--- src/rtl/cpu_pkg.sv ---
// Shared types for the VeriRISC sequencer: opcodes, phase, FSM state and
// the bit layout of the nine-wide datapath control vector.
package cpu_pkg;

   typedef enum logic [2:0] {
      OP_HLT = 3'd0,
      OP_SKZ = 3'd1,
      OP_ADD = 3'd2,
      OP_AND = 3'd3,
      OP_XOR = 3'd4,
      OP_LDA = 3'd5,
      OP_STO = 3'd6,
      OP_JMP = 3'd7
   } opcode_t;

   typedef logic [2:0] phase_t;

   typedef enum logic {
      ST_HALTED = 1'b0,
      ST_RUN    = 1'b1
   } state_t;

   // Control vector layout, sel in the MSB down to wr in the LSB
   localparam int unsigned CTL_W      = 9;
   localparam int unsigned CTL_SEL    = 8;
   localparam int unsigned CTL_RD     = 7;
   localparam int unsigned CTL_LD_IR  = 6;
   localparam int unsigned CTL_INC_PC = 5;
   localparam int unsigned CTL_HALT   = 4;
   localparam int unsigned CTL_LD_PC  = 3;
   localparam int unsigned CTL_DATA_E = 2;
   localparam int unsigned CTL_LD_AC  = 1;
   localparam int unsigned CTL_WR     = 0;

   function automatic logic is_alu(input opcode_t op);
      return op inside {OP_ADD, OP_AND, OP_XOR, OP_LDA};
   endfunction

endpackage

--- src/rtl/seq_phase_counter.sv ---
// Three-bit instruction phase counter with enable and synchronous clear.
module seq_phase_counter
   import cpu_pkg::*;
(
   input  logic   clk,
   input  logic   rst_,
   input  logic   en,
   input  logic   clr,
   output phase_t count
);

   // Clear wins over enable so a halt always parks the counter at zero
   always_ff @(posedge clk or negedge rst_) begin
      if (!rst_)
         count <= 3'd0;
      else if (clr)
         count <= 3'd0;
      else if (en)
         count <= count + 3'd1;
   end

endmodule

--- src/rtl/cpu_sequencer.sv ---
// VeriRISC sequencer: phase FSM, control decode, memory-ready stall,
// halt/run handshake and retired-instruction counter.
module cpu_sequencer
   import cpu_pkg::*;
#(
   parameter bit          STALL_EN     = 1'b1,
   parameter bit          RESET_HALTED = 1'b1,
   parameter int unsigned CNT_W        = 16
) (
   input  logic             clk,
   input  logic             rst_,
   input  logic [2:0]       opcode,
   input  logic             zero,
   input  logic             mem_ready,
   input  logic             run,
   output logic             sel,
   output logic             rd,
   output logic             ld_ir,
   output logic             inc_pc,
   output logic             halt,
   output logic             ld_pc,
   output logic             data_e,
   output logic             ld_ac,
   output logic             wr,
   output logic [2:0]       phase,
   output logic             halted,
   output logic [CNT_W-1:0] instr_cnt
);

   localparam state_t RST_STATE = RESET_HALTED ? ST_HALTED : ST_RUN;

   opcode_t          op;
   state_t           state_q;
   state_t           state_d;
   logic             ph_en_c;
   logic             ph_clr_c;
   logic             retire_c;
   logic             stall_pt_c;
   logic             stall_c;
   logic [CTL_W-1:0] ctl_c;

   assign op = opcode_t'(opcode);

   seq_phase_counter u_phase (
      .clk   (clk),
      .rst_  (rst_),
      .en    (ph_en_c),
      .clr   (ph_clr_c),
      .count (phase)
   );

   // Memory access completes at phase 3 (fetch) and phase 7 for ALU/STO
   assign stall_pt_c = (phase == 3'd3) ||
                       ((phase == 3'd7) && (is_alu(op) || (op == OP_STO)));
   assign stall_c    = STALL_EN && (state_q == ST_RUN) && stall_pt_c && !mem_ready;

   always_ff @(posedge clk or negedge rst_) begin
      if (!rst_)
         state_q <= RST_STATE;
      else
         state_q <= state_d;
   end

   always_comb begin
      state_d  = state_q;
      ph_en_c  = 1'b0;
      ph_clr_c = 1'b0;
      retire_c = 1'b0;
      case (state_q)
         ST_HALTED: begin
            ph_clr_c = 1'b1;
            if (run)
               state_d = ST_RUN;
         end
         ST_RUN: begin
            if ((phase == 3'd4) && (op == OP_HLT)) begin
               state_d  = ST_HALTED;
               ph_clr_c = 1'b1;
            end else if (!stall_c) begin
               ph_en_c  = 1'b1;
               retire_c = (phase == 3'd7);
            end
         end
         default: state_d = ST_HALTED;
      endcase
   end

   // Control decode from registered state/phase plus live opcode/zero
   always_comb begin
      ctl_c = '0;
      if (state_q == ST_RUN) begin
         case (phase)
            3'd0: ctl_c[CTL_SEL] = 1'b1;
            3'd1: begin
               ctl_c[CTL_SEL] = 1'b1;
               ctl_c[CTL_RD]  = 1'b1;
            end
            3'd2, 3'd3: begin
               ctl_c[CTL_SEL]   = 1'b1;
               ctl_c[CTL_RD]    = 1'b1;
               ctl_c[CTL_LD_IR] = 1'b1;
            end
            3'd4: begin
               ctl_c[CTL_INC_PC] = 1'b1;
               ctl_c[CTL_HALT]   = (op == OP_HLT);
            end
            3'd5: ctl_c[CTL_RD] = is_alu(op);
            3'd6: begin
               ctl_c[CTL_RD]     = is_alu(op);
               ctl_c[CTL_DATA_E] = (op == OP_STO);
               ctl_c[CTL_LD_PC]  = (op == OP_JMP);
               ctl_c[CTL_INC_PC] = (op == OP_SKZ) && zero;
            end
            3'd7: begin
               ctl_c[CTL_RD]     = is_alu(op);
               ctl_c[CTL_LD_AC]  = is_alu(op);
               ctl_c[CTL_DATA_E] = (op == OP_STO);
               ctl_c[CTL_WR]     = (op == OP_STO);
               ctl_c[CTL_LD_PC]  = (op == OP_JMP);
            end
            default: ctl_c = '0;
         endcase
      end
   end

   assign sel    = ctl_c[CTL_SEL];
   assign rd     = ctl_c[CTL_RD];
   assign ld_ir  = ctl_c[CTL_LD_IR];
   assign inc_pc = ctl_c[CTL_INC_PC];
   assign halt   = ctl_c[CTL_HALT];
   assign ld_pc  = ctl_c[CTL_LD_PC];
   assign data_e = ctl_c[CTL_DATA_E];
   assign ld_ac  = ctl_c[CTL_LD_AC];
   assign wr     = ctl_c[CTL_WR];
   assign halted = (state_q == ST_HALTED);

   always_ff @(posedge clk or negedge rst_) begin
      if (!rst_)
         instr_cnt <= '0;
      else if (retire_c)
         instr_cnt <= instr_cnt + CNT_W'(1);
   end

endmodule

--- config.mk ---
export PLATFORM = asap7
export DESIGN_NAME = cpu_sequencer
export DESIGN_NICKNAME = d
export VERILOG_FILES = /design/src/rtl/cpu_pkg.sv /design/src/rtl/seq_phase_counter.sv /design/src/rtl/cpu_sequencer.sv
export SDC_FILE = /design/constraint.sdc
export NUM_CORES = 1
export LEC_CHECK = 0
export ABC_AREA = 1
export BUFFER_PORTS_ARGS = -buffer_cell BUFx2_ASAP7_75t_R
export CAP_MARGIN = 20
export CORE_MARGIN = 1.2
export CORE_UTILIZATION = 45
export CORNER = WC
export CTS_CLUSTER_SIZE = 40
export DETAILED_ROUTE_END_ITERATION = 10
export PLACE_DENSITY = 0.68
export SYNTH_ARGS = -nofsm -noshare
export SYNTH_HDL_FRONTEND = slang
export SYNTH_HIERARCHICAL = 1
export SYNTH_MINIMUM_KEEP_SIZE = 0
export SYNTH_SLANG_ARGS = --single-unit
--- constraint.sdc ---
# times in ps, capacitances in fF
create_clock -name clk -period 525 [get_ports clk]
set_clock_uncertainty 20 [all_clocks]
set_input_delay 26.25 -clock clk [delete_from_list [all_inputs] [get_ports clk]]
set_output_delay 26.25 -clock clk [all_outputs]
set_load 2 [all_outputs]
== Word-level counts from Yosys, hierarchy flattened ==
Cells that the tools add are included.
Storage, ports and cells
  input bits: 8
  register bits: 20
Operators by class
  mux-type cells: 21
  equality and inequality tests: 14
  bitwise gates (word level): 1
  add/subtract/negate cells: 2
  reduce and logical (&&, ||, !) cells: 17
Operators by type and width (count)
  3-bit equality test (second input constant): 8
  16-bit by 1-bit adder with 16-bit output (second input constant): 1
  3-bit by 2-bit equality test with 1-bit output (second input constant): 4
  1-bit 2-to-1 mux: 12
  9-bit 2-to-1 mux: 1
  1-bit one-hot mux with 2 select lines: 4
  3-bit by 1-bit equality test with 1-bit output (second input constant): 2
  3-bit logical NOT: 2
  3-bit 2-to-1 mux: 2
  3-bit OR reduction: 2
  1-bit logical AND: 5
  2-bit 2-to-1 mux: 2
  4-bit nonzero test: 1
  2-bit OR reduction: 2
  4-bit OR reduction: 1
  3-bit by 1-bit adder with 3-bit output (second input constant): 1
  1-bit logical OR: 2
  2-bit nonzero test: 1
  1-bit logical NOT: 1
  1-bit NOT: 1

== Longest topological paths before layout ==
Gate-level depths: netlist of the first run.
  word-level depth: 12
  gate-level depth with buffers: 11

== Modules after synthesis ==
Netlist of the first run, hierarchy kept.
Modules (own cells, without submodules)
  cpu_sequencer: times used 1, cells each 163, area an instance 21.783 um2, sequential area each 6.444 um2
  seq_phase_counter: times used 1, cells each 18, area an instance 2.479 um2, sequential area each 1.137 um2

== Worst setup path after synthesis of the first run ==
OpenSTA, ideal clock, no wires.
  kind: register to register
  start point: register u_phase.count[1]
  end point: register u_phase.count[2]
  arrival: 414.1 ps
  setup slack: 55.3 ps
  cell stages (with the launch flop): 12
  buffers on the path: 2
  cells stage by stage: DFFASRHQNx1 INVx1 BUFx6f NOR2x2 NAND2x1 OAI21x1 AOI21x1 BUFx6f INVx2 NOR3x1 AND2x2 NOR2x2
On the way
  elaborated cells between the ends (all ways): 17
  those cells by class: 1 x add/sub; 3 x eq/ne; 7 x mux; 6 x reduce/logical
RTL lines
  from (decl): line seq_phase_counter.sv:9  | output phase_t count
  from (signal assigned): line seq_phase_counter.sv:19  | count <= count + 3'd1;
  3-bit equality test (*): line cpu_sequencer.sv:76  | if ((phase == 3'd4) && (op == OP_HLT)) begin
  1-bit logical AND (*): line cpu_sequencer.sv:76
  1-bit 2-to-1 mux (*): line cpu_sequencer.sv:76
  1-bit one-hot mux with 2 select lines (*): line cpu_sequencer.sv:69  | case (state_q)
  named net ph_clr_c: line cpu_sequencer.sv:36  | logic ph_clr_c;
  3-bit 2-to-1 mux / 2-bit nonzero test (equally long branches)
Mark *: on every way through the listed nets, which the timed path passes. The rest lies on a longest branch. The select of a mux whose other input is x is not followed.
A chain may end at the register's enable or synchronous reset.

== Final worst setup path of the first run ==
  start point: register u_phase.count[1]
  end point: register instr_cnt[6]
On the way
  longest elaborated chain between the ends: 8
  elaborated cells between the ends (all ways): 11
  those cells by class: 3 x eq/ne; 3 x mux; 5 x reduce/logical
Ends and longest elaborated chain
  3-bit equality test: line cpu_sequencer.sv:54, cpu_sequencer.sv:81
  1-bit logical AND: line cpu_sequencer.sv:54  | ((phase == 3'd7) && (is_alu(op) || (op == OP_STO)));
  1-bit logical OR: line cpu_sequencer.sv:53  | assign stall_pt_c = (phase == 3'd3) ||
  1-bit logical AND (2 in series): line cpu_sequencer.sv:55  | assign stall_c = STALL_EN && (state_q == ST_RUN) && stall_pt_c && !mem_ready;
  1-bit 2-to-1 mux: line cpu_sequencer.sv:79  | end else if (!stall_c) begin
  1-bit 2-to-1 mux (*): line cpu_sequencer.sv:76
  1-bit 2-to-1 mux (*): line cpu_sequencer.sv:69
  to (signal assigned): line cpu_sequencer.sv:141  | instr_cnt <= instr_cnt + CNT_W'(1);
  to (decl): line cpu_sequencer.sv:27  | output logic [CNT_W-1:0] instr_cnt
Every way passes the cells marked *; elsewhere a longest branch is shown, timed or not.

==> results of run 1 <==
==> cell families (layout without fill, tap and decap cells) <==
family,after synthesis,in the layout,share of synthesized area
buffers and inverters,42,84,0.114
XOR/XNOR,8,8,0.0529
flip-flops,20,20,0.313
AND/OR/NAND/NOR,78,78,0.373
other,2,20,0.00361
AO/OA/AOI/OAI,31,31,0.144
==> registers in the layout, summed over array words and instances (netlist names) <==
name	cells
u_phase/count	3
instr_cnt	16
state_q	1
==> cells in the final DEF (no fill, tap or decap), drive strengths merged, types with 5 or more instances in the layout <==
| master | count |
|---|---|
| INV | 36 |
| DFFASRHQN | 20 |
| AND3 | 10 |
| AOI21 | 5 |
| AND2 | 7 |
| NAND2 | 26 |
| TIEHI | 20 |
| XOR2 | 7 |
| OAI21 | 20 |
| NAND3 | 11 |
| NOR2 | 21 |
| BUF | 48 |
==> through the flow <==
step	utilization	cell area, um2	instances	worst slack (ps)	hold slack (ps)
final	0.567	29.0	293	36.4	13.1
after global routing	0.567	29.0	293	14.6	9.15
after CTS	0.567	29.0	293	35.9	10.1
after detailed placement	0.556	28.4	285	40.4	36.9
after global placement	0.556	28.4	285	43.3	36.6
after floorplan	-	25.0	199	55.3	-22.0
==> area by class of cell <==
class / count / area share
multi-input combinational: 117 / 0.476
sequential: 20 / 0.261
timing repair buffer: 45 / 0.113
inverter: 36 / 0.0598
tap: 52 / 0.0522
tie: 20 / 0.0301
clock buffer: 3 / 0.00753
==> worst max-delay path by stage <==
stage	end	slack, ps	cells after the start
after floorplan	u_phase/count[2]	55	11
after global placement	instr_cnt[1]	43	7
after detailed placement	instr_cnt[1]	40	7
after CTS	instr_cnt[6]	36	7
after global routing	instr_cnt[6]	15	7
final	instr_cnt[6]	36	7
==> power breakdown <==
| group | total (uW) | switching, uW | leakage [uW] | internal [uW] |
|---|---|---|---|---|
| clock | 15.0 | 10.4 | 0.00283 | 4.64 |
| sequential | 43.7 | 8.12 | 0.0417 | 35.5 |
| combinational | 113 | 69.9 | 0.266 | 42.8 |
| total | 172 | 88.4 | 0.310 | 83.0 |
==> worst max-delay path: cells and delay by family, from the launching register on <==
kind                   cells  cell delay [ps]
AOI/OAI and AO/OA          1               41
buffers and inverters      2               96
DFF                        1              115
and+or+nand+nor            4              189
==> what timing repair did <==
action                                 CTS  global route
hold buffers                             5             0
endpoints found under the hold margin   21             0
setup buffers                            0             0
==> routing by layer <==
metal,vias to the layer above,share of wire
M7,-,0
M6,0,0
M5,0,0.053
M4,30,0.058
M3,70,0.51
M2,886,0.38
M1,655,-
==> results.cfg, run 1 <==
[sta]
setup_viol = 0
hold_viol = 0
rsz0062_at_grt = no
worstMarginPinSlew_ps = 140
slew_violations = 0
fmax_mhz = 2050
fin_crit_ps = 489
slew_headroom = 0.561
setup_tns_ps = 0
fin_crit_sh = 0.931

[detailed_routing]
drtAntennaViolNets = 0
drt_pass1_iterations = 3
routed_via_density = 5.60
route.m3.wl_um = 210
drc_errors = 0
wl_m2_um = 158
dr_wl_m4_um = 24
drtIter0Drc = 29
vias = 1641
totalWireLength_um = 415
wl_per_cell_um = 1.42

[pwr]
total_power_uw = 172
vdd_drop_max_mv = 1.60
leakagePower_uw = 0.310
p_per_area_nw_per_um2 = 5920

[synth]
synthTopCellsByArea = DFFASRHQNx1, OAI21x1, NAND2x2, NAND3x1, NAND2x1
yosys-top-cells-count = INVx1, DFFASRHQNx1, OAI21x1
ys_seq_area_frac = 0.313
yosysWarnings = 33
synthCells = 181
ys.flop_type = DFFASRHQNx1
synth_top_area_frac = 0.313
yosysUniqueCellTypes = 25
syn_area_per_cell_um2 = 0.134
synth_area_um2 = 24.3
yosysMostFrequentCell = INVx1
synth_seq_cells = 20
async_flop_share = 1.00
synth_area_leader_cell = DFFASRHQNx1

[setup_path]
cpMaxStageDelayCell = DFFASRHQNx1
crit_start = u_phase/count[1]
path_cells = INVx1 > BUFx2 > AND3x1 > OAI21x1 > NAND2x2 > NOR2x1 > NOR2x2
crit_arrival_ps = 512
reg2reg_depth = 7
timing.rr.start = u_phase/count[1]
critPathRequiredTime_ps = 549
start_kind = register
r2r-end = instr_cnt[6]
max_stage_delay_ps = 115
worstPathMaxFanout = 11
setup.worst_path.end_class = register
r2r_setup_slack_ps = 36
crit_type = register to register

[die]
dieArea_um2 = 94.9
die_h_um = 9.74
io_pins = 37
die_w_um = 9.74
rows = 26
start_util = 0.474
core_area_um2 = 51.2

[clock_network]
cts_tree = done
clk_latency_ps = 69
clockBufferDepth = 2
cts_resized = 0
cts_buffers = 3
htreeDepth = 1
path_clk_slew_ps = 49
root_buffer = BUFx2
clkSinkCount = 20

[worst_hold_path]
min_path_type = input pin to register
holdPathEnd = state_q
min_from = run
hold_path_depth = 4

[global_route]
grt_max_degree = 21
grtUsagem3 = 0.113
m4_usage = 0.0147
m2_usage = 0.120
track_usage = 0.0560
grt_overflow_total = 0
grt_busiest_layer = M2
grt_pass1_vias = 1624
grt_pass1_wl_um = 716

[cells_and_area]
diodes = 0
multi_input_area_um2 = 13.8
fin_nets = 251
num-fill-cells = 299
seq_area_um2 = 7.58
area_delta_synth_final_pct = 19.7
drive_gt1_frac = 0.378

[place]
port_buffers = 36
hpwl_um = 341
gp_congestion = 0.537

[status]
status = finished, final reports clean

[run]
max_cap_violations = 0
(Power assumes the default switching activity.)
==> run 2, diff against run 1 <==
PLACE_DENSITY = 0.69   (was 0.68)
SYNTH_HIERARCHICAL = default   (was 1)
SYNTH_MINIMUM_KEEP_SIZE = default   (was 0)
==> results.cfg, run 2 <==
[status]
status = finished, final reports clean

[die]
die_w_um = 9.52
start_util = 0.478
die_h_um = 9.52
rows = 25
io_pins = 37
dieArea_um2 = 90.6
core_area_um2 = 47.7

[clock_network]
cts_tree = done
clkSinkCount = 20
path_clk_slew_ps = 51
clockBufferDepth = 2
root_buffer = BUFx2
clk_latency_ps = 67
htreeDepth = 1
cts_buffers = 3

[sta]
hold_viol = 0
fin_crit_sh = 0.900
rsz0062_at_grt = no
worstMarginPinSlew_ps = 149
slew_headroom = 0.536
fin_crit_ps = 472
fmax_mhz = 2120
setup_viol = 0
worst_slack_ps = 52.7
slew_violations = 0
setup_tns_ps = 0

[run]
max_cap_violations = 0

[cells_and_area]
layout_common_cells = BUFx2, INVx1, NOR2x1
reg_top3 = instr_cnt: 16 flops, u_phase.count: 3 flops, state_q: 1 flops
largest-register = instr_cnt
area_delta_synth_final_pct = 26.4
diodes = 0
finalCoreUtilization = 0.604
layout_commonest_cell = BUFx2
final_cell_area_um2 = 28.8
num-fill-cells = 279
fin_nets = 253
largest_reg_flops = 16
drive_gt1_frac = 0.374

[pwr]
p_seq_frac = 0.295
power.internal_uw = 95.5
p_sw_frac = 0.476
pwr-share-comb = 0.624
clockPowerShare = 0.081
p_per_area_nw_per_um2 = 6350
p_switching_uw = 87.2
leakagePower_uw = 0.307
vdd_drop_max_mv = 1.60

[detailed_routing]
routed_via_density = 5.70
drtAntennaViolNets = 0
totalWireLength_um = 420
drc_errors = 0
drtIter0Drc = 33
drt_pass1_iterations = 2
vias = 1669
wl_per_cell_um = 1.43

[global_route]
grt_pass1_vias = 1603
track_usage = 0.0605
grt_pass1_wl_um = 706
m2_usage = 0.138
m4_usage = 0.0192
grt_busiest_layer = M2
grt_overflow_total = 0
grtUsagem3 = 0.112
grt_max_degree = 21

[setup_path]
start_kind = register
crit_arrival_ps = 426
critPathRequiredTime_ps = 479
worstPathMaxFanout = 10
setup.worst_path.end_class = output pin
crit_type = register to output pin

[synth]
synth_seq_cells = 20
ys.flop_type = DFFASRHQNx1
syn_area_per_cell_um2 = 0.133
async_flop_share = 1.00
yosys-top-cells-count = INVx1, NOR2x1, DFFASRHQNx1, OAI21x1, NAND2x1
yosysUniqueCellTypes = 26
synth_area_um2 = 22.8
synth_area_leader_cell = DFFASRHQNx1
synth_top_area_frac = 0.332
synthTopCellsByArea = DFFASRHQNx1, OAI21x1, NOR2x1, XOR2x2, NAND2x1
synthCells = 172
yosysWarnings = 1
yosysMostFrequentCell = INVx1
ys_seq_area_frac = 0.332

[place]
hpwl_um = 356
port_buffers = 36
post-place-ws_ps = 78.5
gp_congestion = 0.541
dpl_cell_area_um2 = 27.9

[worst_hold_path]
min_path_type = input pin to register
run 2: path summary, 6_finish.rpt:
kind | startpoint | to | slack [ps] | depth (start not counted)
worst max-delay path | u_phase.count[2] | ld_ac | 53 | 6
worst min-delay path | run | state_q | 12 | 4
worst max register to register | u_phase.count[2] | instr_cnt[9] | 56 | 7
worst min register to register | instr_cnt[2] | instr_cnt[2] | 73 | 1
max in group asynchronous | rst_ | instr_cnt[6] | 429 | 4
min in group asynchronous | rst_ | state_q | 16 | 4
run 2: area by class of cell:
class | instances | area, um2 | share of cell area
clock buffer | 3 | 0.219 | 0.00758
inverter | 32 | 1.66 | 0.0576
multi-input combinational | 118 | 13.4 | 0.465
sequential | 20 | 7.58 | 0.263
tap | 50 | 1.46 | 0.0506
tie | 20 | 0.875 | 0.0303
timing repair buffer | 50 | 3.65 | 0.126
run 2: logic make-up (layout without fill, tap and decap cells):
family | after synthesis | after routing | share of synthesized area
and+or+nand+nor | 71 | 71 | 0.324
buffers and inverters | 33 | 85 | 0.0786
xor gates and xnor gates | 13 | 13 | 0.0927
DFF | 20 | 20 | 0.332
AOI/OAI and AO/OA | 34 | 34 | 0.171
other | 1 | 20 | 0.00192
run 2: what timing repair did:
action,4_1_cts,5_1_grt
setup endpoints to repair,0,1
hold endpoints to repair,21,0
setup buffers,0,5
hold buffers,5,0
resized for setup,0,1
run 2: routing by layer:
| layer | wire length, um | up-vias |
|---|---|---|
| M5 | 26 | 0 |
| M7 | 0 | - |
| M6 | 0 | 0 |
| M4 | 36 | 30 |
| M1 | - | 658 |
| M3 | 188 | 95 |
| M2 | 169 | 886 |
run 2: per-stage QoR:
step	hold slack [ps]	total power [uW]	cells
after floorplan	-22.0	139	191
after global placement	35.6	165	280
after detailed placement	35.2	166	280
after CTS	11.2	180	288
after global routing	9.12	191	293
final	12.3	183	293
run 2: power by group through the flow:
stage	clock network, uW	logic, uW	registers [uW]
floorplan	0	83.4	55.2
global placement	0	109	56.0
detailed placement	0	109	56.2
CTS	15.0	110	55.3
global route	16.3	120	54.9
finish	14.9	114	54.0
run 2: worst max-delay path: stages, from the launching register on:
cell and delay (ps):
DFFASRHQNx1 117, INVx3 41, NAND2x1 55, NOR2x2 39, INVx3 41, NOR2x1 23, BUFx2 39
==> run 3, diff against run 2 <==
SLEW_MARGIN = 20   (was default)
clock period = 600 ps   (was 525 ps; I/O delays follow)
==> results.cfg, run 3 (synthesized netlist as in run 2, its figures left out) <==
[detailed_routing]
drtAntennaViolNets = 0
drtIter0Drc = 7
vias = 1645
totalWireLength_um = 419
routed_via_density = 5.79
wl_per_cell_um = 1.48
drt_pass1_iterations = 2
drc_errors = 0

[sta]
fmax_mhz = 1870
fin_crit_ps = 534
hold_slack_ps = 16.4
rsz0062_at_grt = no
slew_violations = 0
fin_crit_sh = 0.891
setup_viol = 0
setup_tns_ps = 0
hold_viol = 0
slew_headroom = 0.548
worstMarginPinSlew_ps = 145

[pwr]
p_per_area_nw_per_um2 = 5500
vdd_drop_max_mv = 1.40
total_power_uw = 155
leakagePower_uw = 0.294

[die]
start_util = 0.478
io_pins = 37
core_area_um2 = 47.7
die_w_um = 9.52
die_h_um = 9.52
rows = 25
dieArea_um2 = 90.6

[cells_and_area]
final_cells = 284
layout_common_cells = BUFx2, INVx1, NOR2x1
final_cell_area_um2 = 28.2
num-fill-cells = 290
area_delta_synth_final_pct = 23.4
fin_nets = 244
seq_area_um2 = 7.58
multi_input_area_um2 = 13.4
layout_commonest_cell = BUFx2
diodes = 0
drive_gt1_frac = 0.350
largest-register = instr_cnt
reg_top3 = instr_cnt: 16 flops, u_phase.count: 3 flops, state_q: 1 flops
largest_reg_flops = 16

[run]
max_cap_violations = 0

[place]
port_buffers = 36
hpwl_um = 342
placedCellCount = 276
gp_congestion = 0.530
dpl_cell_area_um2 = 27.6

[clock_network]
cts_tree = done
clk_latency_ps = 69
clockBufferDepth = 2
cts_resized = 0
htreeDepth = 1
root_buffer = BUFx2
cts_buffers = 3
holdBufCountCts = 5
path_clk_slew_ps = 50
clkSinkCount = 20
cts_setup_buffers = 0

[worst_hold_path]
min_path_type = input pin to register

[setup_path]
r2r_setup_slack_ps = 114
setup.worst_path.end_class = output pin
crit_start = u_phase.count[0]
worstPathMaxFanout = 8
crit_path_end = ld_ac
reg2reg_depth = 7
start_kind = register
critPathRequiredTime_ps = 550
r2r-end = instr_cnt[3]
crit_type = register to output pin
crit_arrival_ps = 484
timing.rr.start = state_q

[status]
status = finished, final reports clean

[global_route]
grt_pass1_wl_um = 709
grt_busiest_layer = M2
grt_max_degree = 21
grtUsagem3 = 0.117
grt_overflow_total = 0
track_usage = 0.0611
grt_pass1_vias = 1569
m2_usage = 0.137
m4_usage = 0.0196
-- run 3: power by group --
group	switching (uW)	internal, uW	total (uW)
clock	9.34	4.06	13.4
combinational	52.4	38.8	91.5
sequential	13.2	36.7	49.9
total	74.9	79.6	155
-- run 3: how the worst min path moves through the flow --
| stage | start | end | slack [ps] | cells past startpoint |
|---|---|---|---|---|
| 2_1_floorplan | rst_ | instr_cnt[0] | -18 | 0 |
| 3_3_place_gp | rst_ | state_q | 39 | 1 |
| 3_5_place_dp | rst_ | instr_cnt[12] | 41 | 1 |
| 4_1_cts | run | state_q | 13 | 4 |
| 5_1_grt | run | state_q | 11 | 4 |
| 6_report | run | state_q | 16 | 4 |
-- run 3: stage by stage --
stage | utilization | setup WS, ps
global placement | 0.578 | 123
detailed placement | 0.578 | 117
finish | 0.590 | 65.7
floorplan | - | 153
CTS | 0.590 | 62.3
global route | 0.590 | 35.6
-- run 3: cell type report --
| cell class | count | area share |
|---|---|---|
| Multi-Input combinational cell | 118 | 0.476 |
| Timing Repair Buffer | 41 | 0.106 |
| Sequential cell | 20 | 0.269 |
| Tap cell | 50 | 0.0518 |
| Clock buffer | 3 | 0.00776 |
| Tie cell | 20 | 0.0311 |
| Inverter | 32 | 0.0585 |
-- run 3: critical path, stage by stage (launching register included) --
cell and delay (ps):
DFFASRHQNx1 127, NOR2x2 48, NAND2x1 51, NOR2x2 55, INVx2 66, NOR2x1 28, BUFx2 39
-- run 3: metal layers --
metal,vias up,routed length [um]
M7,-,0
M6,0,0
M5,0,23
M4,30,31
M3,80,199
M2,897,164
M1,638,-
